### config.mk
export PLATFORM = ihp-sg13g2
export DESIGN_NAME = cmd_scheduler
export DESIGN_NICKNAME = d
export VERILOG_FILES = /design/src/rtl/cmd_scheduler_pkg.sv /design/src/rtl/sensor_timeout_timer.sv /design/src/rtl/cmd_scheduler.sv
export SDC_FILE = /design/constraint.sdc
export NUM_CORES = 1
export LEC_CHECK = 0
export ABC_AREA = 0
export BUFFER_PORTS_ARGS = -buffer_cell sg13g2_buf_2
export CAP_MARGIN = 20
export CORE_MARGIN = 30
export CORE_UTILIZATION = 55
export CTS_CLUSTER_DIAMETER = 100
export CTS_CLUSTER_SIZE = 4
export DETAILED_ROUTE_END_ITERATION = 8
export GPL_ROUTABILITY_DRIVEN = 0
export PLACE_DENSITY = 0.82
export SLEW_MARGIN = 10
export SYNTH_ARGS = -nofsm -noshare
export SYNTH_HDL_FRONTEND = slang
export SYNTH_SLANG_ARGS = --single-unit
### constraint.sdc
create_clock -name clock -period 3 [get_ports clock]
set_input_delay 0.6 -clock clock [delete_from_list [all_inputs] [get_ports clock]]
set_output_delay 0.6 -clock clock [all_outputs]
set_load 0.02 [all_outputs]
### src/rtl/cmd_scheduler_pkg.sv
// Shared encodings for the sensor command scheduler: FSM states, command bytes,
// response codes and sensor operation codes.
package cmd_scheduler_pkg;

  typedef enum logic [2:0] {
    StIdle,
    StDecode,
    StStart,
    StWaitSensor,
    StSendCode,
    StWaitCode,
    StSendData,
    StWaitData
  } state_e;

  localparam logic [7:0] CmdStatus    = 8'h01;
  localparam logic [7:0] CmdTemp      = 8'h02;
  localparam logic [7:0] CmdHumid     = 8'h03;
  localparam logic [7:0] CmdContTemp  = 8'h04;
  localparam logic [7:0] CmdContHumid = 8'h05;
  localparam logic [7:0] CmdStop      = 8'h06;

  localparam logic [7:0] RespStatus    = 8'h07;
  localparam logic [7:0] RespTemp      = 8'h08;
  localparam logic [7:0] RespHumid     = 8'h09;
  localparam logic [7:0] RespStopped   = 8'h0A;
  localparam logic [7:0] RespBadAddr   = 8'hE0;
  localparam logic [7:0] RespBadCmd    = 8'hE1;
  localparam logic [7:0] RespSensorErr = 8'hE2;

  localparam logic [1:0] OpStatus = 2'd0;
  localparam logic [1:0] OpTemp   = 2'd1;
  localparam logic [1:0] OpHumid  = 2'd2;

  // Sensor operation for any read-type command (single or continuous).
  function automatic logic [1:0] cmd_op(input logic [7:0] cmd);
    case (cmd)
      CmdTemp, CmdContTemp:   return OpTemp;
      CmdHumid, CmdContHumid: return OpHumid;
      default:                return OpStatus;
    endcase
  endfunction

  function automatic logic [7:0] op_resp_code(input logic [1:0] op);
    case (op)
      OpTemp:  return RespTemp;
      OpHumid: return RespHumid;
      default: return RespStatus;
    endcase
  endfunction

endpackage

### src/rtl/sensor_timeout_timer.sv
// Free-running wait counter for sensor responses; held at zero while clear is high,
// expired flags the last allowed cycle.
module sensor_timeout_timer #(
  parameter int unsigned TIMEOUT_CYCLES = 5_000_000
) (
  input  logic clock,
  input  logic reset,
  input  logic clear,
  output logic expired
);

  logic [31:0] count_q;

  always_ff @(posedge clock or posedge reset) begin
    if (reset) begin
      count_q <= 32'd0;
    end else if (clear) begin
      count_q <= 32'd0;
    end else begin
      count_q <= count_q + 32'd1;
    end
  end

  assign expired = (count_q == TIMEOUT_CYCLES - 1);

endmodule

### src/rtl/cmd_scheduler.sv
// Turns 2-byte UART requests into sensor reads and 2-byte responses, with an
// optional continuous repoll mode.
module cmd_scheduler #(
  parameter int unsigned TIMEOUT_CYCLES = 5_000_000,
  parameter int unsigned ADDR_MAX       = 31
) (
  input  logic       clock,
  input  logic       reset,
  input  logic       rx_done,
  input  logic [7:0] rx_address,
  input  logic [7:0] rx_command,
  output logic [4:0] sensor_sel,
  output logic [1:0] sensor_op,
  output logic       sensor_start,
  input  logic       sensor_done,
  input  logic [7:0] sensor_data,
  input  logic       sensor_error,
  output logic [7:0] tx_data,
  output logic       tx_start,
  input  logic       tx_done,
  output logic       cont_active
);
  import cmd_scheduler_pkg::*;

  state_e      state_q;
  logic        rx_prev_q, pending_q;
  logic [7:0]  pend_addr_q, pend_cmd_q, cur_addr_q, cur_cmd_q, resp_data_q;
  logic [4:0]  cont_sel_q;
  logic [1:0]  cont_op_q;
  logic        rx_edge, timer_clear, timer_expired;

  assign rx_edge     = rx_done & ~rx_prev_q;
  // Counting starts with the sensor_start cycle so the timeout lines up with it.
  assign timer_clear = (state_q != StStart) && (state_q != StWaitSensor);

  sensor_timeout_timer #(
    .TIMEOUT_CYCLES(TIMEOUT_CYCLES)
  ) u_timer (
    .clock  (clock),
    .reset  (reset),
    .clear  (timer_clear),
    .expired(timer_expired)
  );

  always_ff @(posedge clock or posedge reset) begin
    if (reset) begin
      state_q      <= StIdle;
      // Held high so an rx_done already asserted at release is not seen as an edge.
      rx_prev_q    <= 1'b1;
      pending_q    <= 1'b0;
      pend_addr_q  <= 8'd0;
      pend_cmd_q   <= 8'd0;
      cur_addr_q   <= 8'd0;
      cur_cmd_q    <= 8'd0;
      resp_data_q  <= 8'd0;
      cont_sel_q   <= 5'd0;
      cont_op_q    <= 2'd0;
      cont_active  <= 1'b0;
      sensor_sel   <= 5'd0;
      sensor_op    <= 2'd0;
      sensor_start <= 1'b0;
      tx_data      <= 8'd0;
      tx_start     <= 1'b0;
    end else begin
      rx_prev_q    <= rx_done;
      sensor_start <= 1'b0;
      tx_start     <= 1'b0;
      if (rx_edge) begin
        pending_q   <= 1'b1;
        pend_addr_q <= rx_address;
        pend_cmd_q  <= rx_command;
      end

      unique case (state_q)
        StIdle: begin
          if (pending_q) begin
            if (!rx_edge) pending_q <= 1'b0;
            cur_addr_q <= pend_addr_q;
            cur_cmd_q  <= pend_cmd_q;
            state_q    <= StDecode;
          end else if (cont_active) begin
            sensor_sel   <= cont_sel_q;
            sensor_op    <= cont_op_q;
            sensor_start <= 1'b1;
            state_q      <= StStart;
          end
        end
        StDecode: begin
          if ({24'd0, cur_addr_q} > ADDR_MAX) begin
            tx_data     <= RespBadAddr;
            resp_data_q <= 8'd0;
            tx_start    <= 1'b1;
            state_q     <= StSendCode;
          end else begin
            case (cur_cmd_q)
              CmdStatus, CmdTemp, CmdHumid, CmdContTemp, CmdContHumid: begin
                if (cur_cmd_q == CmdContTemp || cur_cmd_q == CmdContHumid) begin
                  cont_active <= 1'b1;
                  cont_sel_q  <= cur_addr_q[4:0];
                  cont_op_q   <= cmd_op(cur_cmd_q);
                end
                sensor_sel   <= cur_addr_q[4:0];
                sensor_op    <= cmd_op(cur_cmd_q);
                sensor_start <= 1'b1;
                state_q      <= StStart;
              end
              CmdStop: begin
                cont_active <= 1'b0;
                tx_data     <= RespStopped;
                resp_data_q <= 8'd0;
                tx_start    <= 1'b1;
                state_q     <= StSendCode;
              end
              default: begin
                tx_data     <= RespBadCmd;
                resp_data_q <= 8'd0;
                tx_start    <= 1'b1;
                state_q     <= StSendCode;
              end
            endcase
          end
        end
        StStart: state_q <= StWaitSensor;
        StWaitSensor: begin
          if (sensor_done || timer_expired) begin
            tx_start <= 1'b1;
            state_q  <= StSendCode;
            if (sensor_done && !sensor_error) begin
              tx_data     <= op_resp_code(sensor_op);
              resp_data_q <= sensor_data;
            end else begin
              tx_data     <= RespSensorErr;
              resp_data_q <= 8'd0;
              cont_active <= 1'b0;
            end
          end
        end
        StSendCode: state_q <= StWaitCode;
        StWaitCode: begin
          if (tx_done) begin
            tx_data  <= resp_data_q;
            tx_start <= 1'b1;
            state_q  <= StSendData;
          end
        end
        StSendData: state_q <= StWaitData;
        StWaitData: begin
          if (tx_done) state_q <= StIdle;
        end
        default: state_q <= StIdle;
      endcase
    end
  end

endmodule

==> impl_metrics.json, run 1 <==
{
  "outcome": "finished with violations",
  "failing_checks": "max-fanout violations",
  "die-height_um": 185,
  "number_of_iterations_in_the_first_detailed_routing_pass": 4,
  "die_w_um": 185,
  "flop_and_latch_count_out_of_synthesis": 102,
  "drt_iter0_markers": 161,
  "ctsHtreeMaxLevel": 4,
  "dr_total_vias": 3171,
  "overall_fraction_of_global_route_tracks_in_use_pct": 5.56,
  "worst_path_clk_slew_ns": 0.04,
  "areaGrowthSynthToFinish_pct": 10.2,
  "crit_fanout": 5,
  "post_synth_main_area_contributors": "dfrbpq_1, mux2_1, xor2_1",
  "via_count_of_the_first_global_routing_pass": 3371,
  "timing.critical_path.from_type": "flip-flop",
  "drv_cap": 0,
  "rsz0062_at_grt": "no",
  "design.portCount": 48,
  "hold_ws_ns": 0.311,
  "number_of_port_buffers": 47,
  "finalHoldViolations": 0,
  "mostFrequentLayoutCell": "dfrbpq_1",
  "pins_over_their_fanout_limit": 1,
  "synth_fp_nets": 444,
  "slowest_stage": "or4_1",
  "critical_path_class": "reg -> reg",
  "mostFrequentLayoutCells": "dfrbpq_1, mux2_1, buf_2",
  "finalSetupTns_ns": 0,
  "post_syn_area_per_cell_sq_um": 20.7,
  "vias_per_cell": 6.42,
  "timing_max_transition_violations_final": 0,
  "crit_family": "simple AND/OR/NAND/NOR gates",
  "max_freq_mhz": 565,
  "number_of_buffers_inserted_during_clock_tree_synthesis": 17,
  "remaining_drc_errors": 0,
  "peak_vdd_ir_mv": 4.21,
  "synth_cell_type_count": 33,
  "period_utilisation_layout_pct": 59.0,
  "timing.final.crit_period_ns": 1.77,
  "yosys.area.top_type_share_pct": 58.3,
  "drive_above_1_share_pct": 14.0,
  "worstSkewPairLatency_ns": 0.34,
  "worstMarginPinSlew_ns": 0.575,
  "power.density_nw_per_um2": 403,
  "cts_sinks": 102,
  "final_nets": 516,
  "worst_path_largest_cell_delay_ns": 0.30,
  "arrival_ns": 1.99,
  "slew_hr_pct": 77.1,
  "cp_data_required_time_ns": 3.22,
  "core_rows": 32,
  "cts_root_buffer": "buf_4",
  "synth.cell_area_sq_um": 8570,
  "cts-hold-fix-buffers": 0,
  "synth-seq-area-share_pct": 58.3,
  "finalClockSkew_ns": 0.00873,
  "floorplan.initialDensity_pct": 57.0,
  "synthesis.yosys.warnings": 1,
  "grt_pass1_wl_um": 22000,
  "grt_start_max_net_pins": 17,
  "synthesis.instances": 414,
  "routed_wire_length_per_instance_um": 27.8,
  "critPathBufInv": 1,
  "yosys_most_used_dff": "dfrbpq_1",
  "dp_hpwl_um": 10700,
  "die_area_sq_um": 34200,
  "cts-root-to-sink-buffers": 2,
  "end_kind": "flip-flop",
  "initial_antenna_violation_count": 0,
  "yosysTopAreaCell": "dfrbpq_1",
  "num_tap_cells": 0,
  "cts_tree": "built",
  "power.static_leakage_uw": 0.409,
  "cts-resized-gates": 0,
  "finalWirelength_um": 13800,
  "post-cts-setup-buffers": 0,
  "grt-ovfl-total": 0,
  "critical_path.cell_chain": "nand4_1, or2_1, nor4_2, nor2_2, or4_1, buf_1, mux2_1",
  "hold_class": "reg -> reg",
  "antenna_cells_inserted": 0,
  "detail_route_antenna_nets": 0,
  "fp.coreArea_sq_um": 15000,
  "final-setup-viol-count": 0
}
## flip-flops by register name, indices dropped and copies added, names as in the netlist, 8 cells and up
| name | cells |
|---|---|
| cur_addr_q | 8 |
| cur_cmd_q | 8 |
| pend_addr_q | 8 |
| pend_cmd_q | 8 |
| resp_data_q | 8 |
| tx_data | 8 |
| u_timer.count_q | 32 |
## worst reg2reg max path, delay by kind of cell (launching register included)
family                 cells  stage delay, ns
AND/OR/NAND/NOR            5            1.09
multiplexers               1            0.16
flip-flops                 1            0.23
buffers and inverters      1            0.17
## per-stage QoR
| stage | cells | power, uW | util [%] | setup slack (ns) | cell area (sq um) |
|---|---|---|---|---|---|
| finish | 494 | 3800 | 62.8 | 1.23 | 9450 |
| global route | 494 | 3960 | 62.8 | 1.15 | 9450 |
| floorplan | 414 | 2890 | - | 0.437 | 8570 |
| CTS | 494 | 3830 | 62.8 | 1.24 | 9450 |
| detailed placement | 467 | 3090 | 59.9 | 1.27 | 9000 |
| global placement | 467 | 3050 | 59.9 | 1.37 | 9000 |
## final timing paths
kind,start,to,slack [ns],cells after the start
max,u_timer.count_q[0],tx_data[6],1.23,7
min,resp_data_q[4],resp_data_q[4],0.31,1
max reg2reg,u_timer.count_q[0],tx_data[6],1.23,7
min reg2reg,resp_data_q[4],resp_data_q[4],0.31,1
max in group asynchronous,reset,u_timer.count_q[4],1.68,5
min in group asynchronous,reset,rx_prev_q,0.56,2
## cells by family (layout without fill, tap and decap cells)
| logic type | count (synthesis) | count (layout) | synth area share (%) |
|---|---|---|---|
| flip-flops | 102 | 102 | 58.3 |
| buffers and inverters | 38 | 118 | 3.39 |
| AND/OR/NAND/NOR | 144 | 144 | 15.3 |
| XOR/XNOR | 32 | 32 | 5.42 |
| AO/OA/AOI/OAI | 37 | 37 | 4.66 |
| multiplexers | 61 | 61 | 12.9 |
## synth_stat cells, types with 2 or more instances
cell type	n
buf_1	16
a22oi_1	4
o21ai_1	14
inv_1	14
a21o_1	14
and2_1	17
nand3_1	13
or2_1	2
xnor2_1	11
nor3_1	11
and4_1	6
or4_1	2
nor2b_1	4
nand4_1	6
nor4_1	9
mux2_1	61
nor2_1	39
nand3b_1	2
nand2_1	24
and3_1	3
xor2_1	21
a21oi_1	4
buf_4	2
buf_2	5
dfrbpq_1	102
## metal layers
layer	global-route usage [%]	up-vias	wire [um]
Metal2	13.3	1464	6930
Metal1	-	1655	-
Metal5	0	-	0
Metal4	0	0	294
Metal3	9.38	52	6520
## final cells by class
type,instances,area (sq um)
Fill cell,707,5590
Sequential cell,102,5000
Multi-Input combinational cell,274,3280
Timing Repair Buffer,77,644
Clock buffer,17,392
Inverter,14,76.2
Clock inverter,10,54.4
## where the power goes
part           switching [uW]  internal, uW
combinational             340           355
sequential                147          2230
clock                     320           413
total                     808          2990
Power figures use the tool's default switching activity.
==> inputs of run 2 (changes only) <==
clock period = 1.8 ns   (was 3 ns; I/O delays follow)
==> run 2 against run 1 <==
Cell count grew 2.2%. Critical endpoint is now u_timer.count_q[14]. Critical path type unchanged. Sequential share of layout area shrank 0.49 points. Clock power grew 69%. Clock-buffer cell count is the same. The run still ends with max-fanout violations unresolved. Utilization grew 0.59 points. Maximum frequency grew 14%.
==> impl_metrics.json, run 2 (same netlist as run 1, synthesis figures left out) <==
{
  "outcome": "finished with violations",
  "failing_checks": "max-fanout violations",
  "dr_total_vias": 3229,
  "detail_route_antenna_nets": 0,
  "number_of_buffers_inserted_during_clock_tree_synthesis": 17,
  "final-setup-viol-count": 0,
  "power.static_leakage_uw": 0.401,
  "number_of_iterations_in_the_first_detailed_routing_pass": 4,
  "finalClockSkew_ns": 0.00243,
  "timing.critical_path.from_type": "flip-flop",
  "slowest_stage": "nor4_1",
  "whs_path_depth": 2,
  "dr_top_layer": "Metal4",
  "critical_path_class": "reg -> reg",
  "timing.final.ws_setup_ns": 0.253,
  "largest_reg_flops": 32,
  "drv_cap": 0,
  "die_area_sq_um": 34200,
  "antenna_cells_inserted": 0,
  "grt_start_max_net_pins": 17,
  "drive_above_1_share_pct": 14.1,
  "pins_over_their_fanout_limit": 1,
  "slew_hr_pct": 85.7,
  "worst_path_largest_cell_delay_ns": 0.34,
  "die_w_um": 185,
  "die-height_um": 185,
  "core_rows": 32,
  "grt_pass1_wl_um": 21600,
  "worstMarginPinSlew_ns": 0.360,
  "number_of_port_buffers": 47,
  "power.density_nw_per_um2": 667,
  "areaGrowthSynthToFinish_pct": 11.3,
  "cts_tree": "built",
  "drt_iter0_markers": 178,
  "num_tap_cells": 0,
  "hold_class": "in -> reg",
  "postLayoutCoreUtil_pct": 63.4,
  "overall_fraction_of_global_route_tracks_in_use_pct": 5.50,
  "floorplan.initialDensity_pct": 57.0,
  "ctsHtreeMaxLevel": 4,
  "via_count_of_the_first_global_routing_pass": 3424,
  "routed_wire_length_per_instance_um": 27.2,
  "dpl_cell_area_sq_um": 9090,
  "largest-register": "u_timer.count_q",
  "cts-hold-fix-buffers": 0,
  "dp_hpwl_um": 10700,
  "cts_sinks": 102,
  "peak_vdd_ir_mv": 5.56,
  "cts-resized-gates": 0,
  "end_kind": "flip-flop",
  "period_utilisation_layout_pct": 85.9,
  "finalWirelength_um": 13800,
  "route.metal3.wl_um": 6430,
  "finalHoldViolations": 0,
  "worst_path_clk_slew_ns": 0.04,
  "mostFrequentLayoutCell": "dfrbpq_1",
  "timing.final.crit_period_ns": 1.55,
  "reg2reg_depth": 7,
  "timing_max_transition_violations_final": 0,
  "grt-ovfl-total": 0,
  "initial_antenna_violation_count": 0,
  "final_nets": 527,
  "design.portCount": 48,
  "finalSetupTns_ns": 0,
  "mostFrequentLayoutCells": "dfrbpq_1, mux2_1, buf_2",
  "cts_root_buffer": "buf_4",
  "remaining_drc_errors": 0,
  "cp_data_required_time_ns": 2.02,
  "rsz0062_at_grt": "no",
  "fp.coreArea_sq_um": 15000,
  "arrival_ns": 1.77,
  "fin_area_sq_um": 9540,
  "critical_path.cell_chain": "nand4_1, buf_1, nor4_1, nand3_1, nor3_1, xnor2_1, nor2_1",
  "routedLengthmetal2_um": 7110,
  "post-cts-setup-buffers": 0,
  "cts-root-to-sink-buffers": 2,
  "crit_fanout": 5,
  "vias_per_cell": 6.39,
  "worstSkewPairLatency_ns": 0.34,
  "route.metal4.wl_um": 219,
  "max_freq_mhz": 646,
  "place_worst_setup_slack_ns": 0.270
}
[run 2: cell type report]
type | instances | area [sq um]
fill | 719 | 5500
sequential | 102 | 5000
multi-input combinational | 274 | 3280
timing repair buffer | 88 | 731
clock buffer | 17 | 392
inverter | 14 | 78.0
clock inverter | 10 | 54.4
[run 2: final timing paths]
kind / start / end / slack (ns)
setup / recovery: u_timer.count_q[0] / u_timer.count_q[14] / 0.25
hold / removal: rx_done / rx_prev_q / 0.14
setup reg to reg: u_timer.count_q[0] / u_timer.count_q[14] / 0.25
hold reg to reg: resp_data_q[6] / resp_data_q[6] / 0.31
max in group asynchronous: reset / u_timer.count_q[28] / 0.97
min in group asynchronous: reset / pend_cmd_q[2] / 0.28
[run 2: report_power, final]
group,total [uW],switching (uW),internal [uW]
Combinational,1180,572,605
Sequential,3940,232,3710
Clock,1240,550,688
[run 2: critical path: cells and delay by family, from the launching register on]
kind | cells | cell delay, ns
xor+xnor | 1 | 0.12
buf+inv | 1 | 0.14
flops | 1 | 0.23
simple gates | 5 | 0.93
[run 2: through the flow]
stage / hold slack, ns / cells / power (uW)
2_1_floorplan: 0.283 / 414 / 4810
3_3_place_gp: 0.295 / 478 / 5100
3_5_place_dp: 0.304 / 478 / 5160
4_1_cts: 0.120 / 505 / 6390
5_1_grt: 0.109 / 505 / 6600
6_report: 0.135 / 505 / 6360
[run 2: per-layer routing]
layer   global-route usage [%]  vias up
Metal1                       -     1677
Metal2                    13.3     1503
Metal3                    9.05       49
Metal4                  0.0651        0
Metal5                       0        -
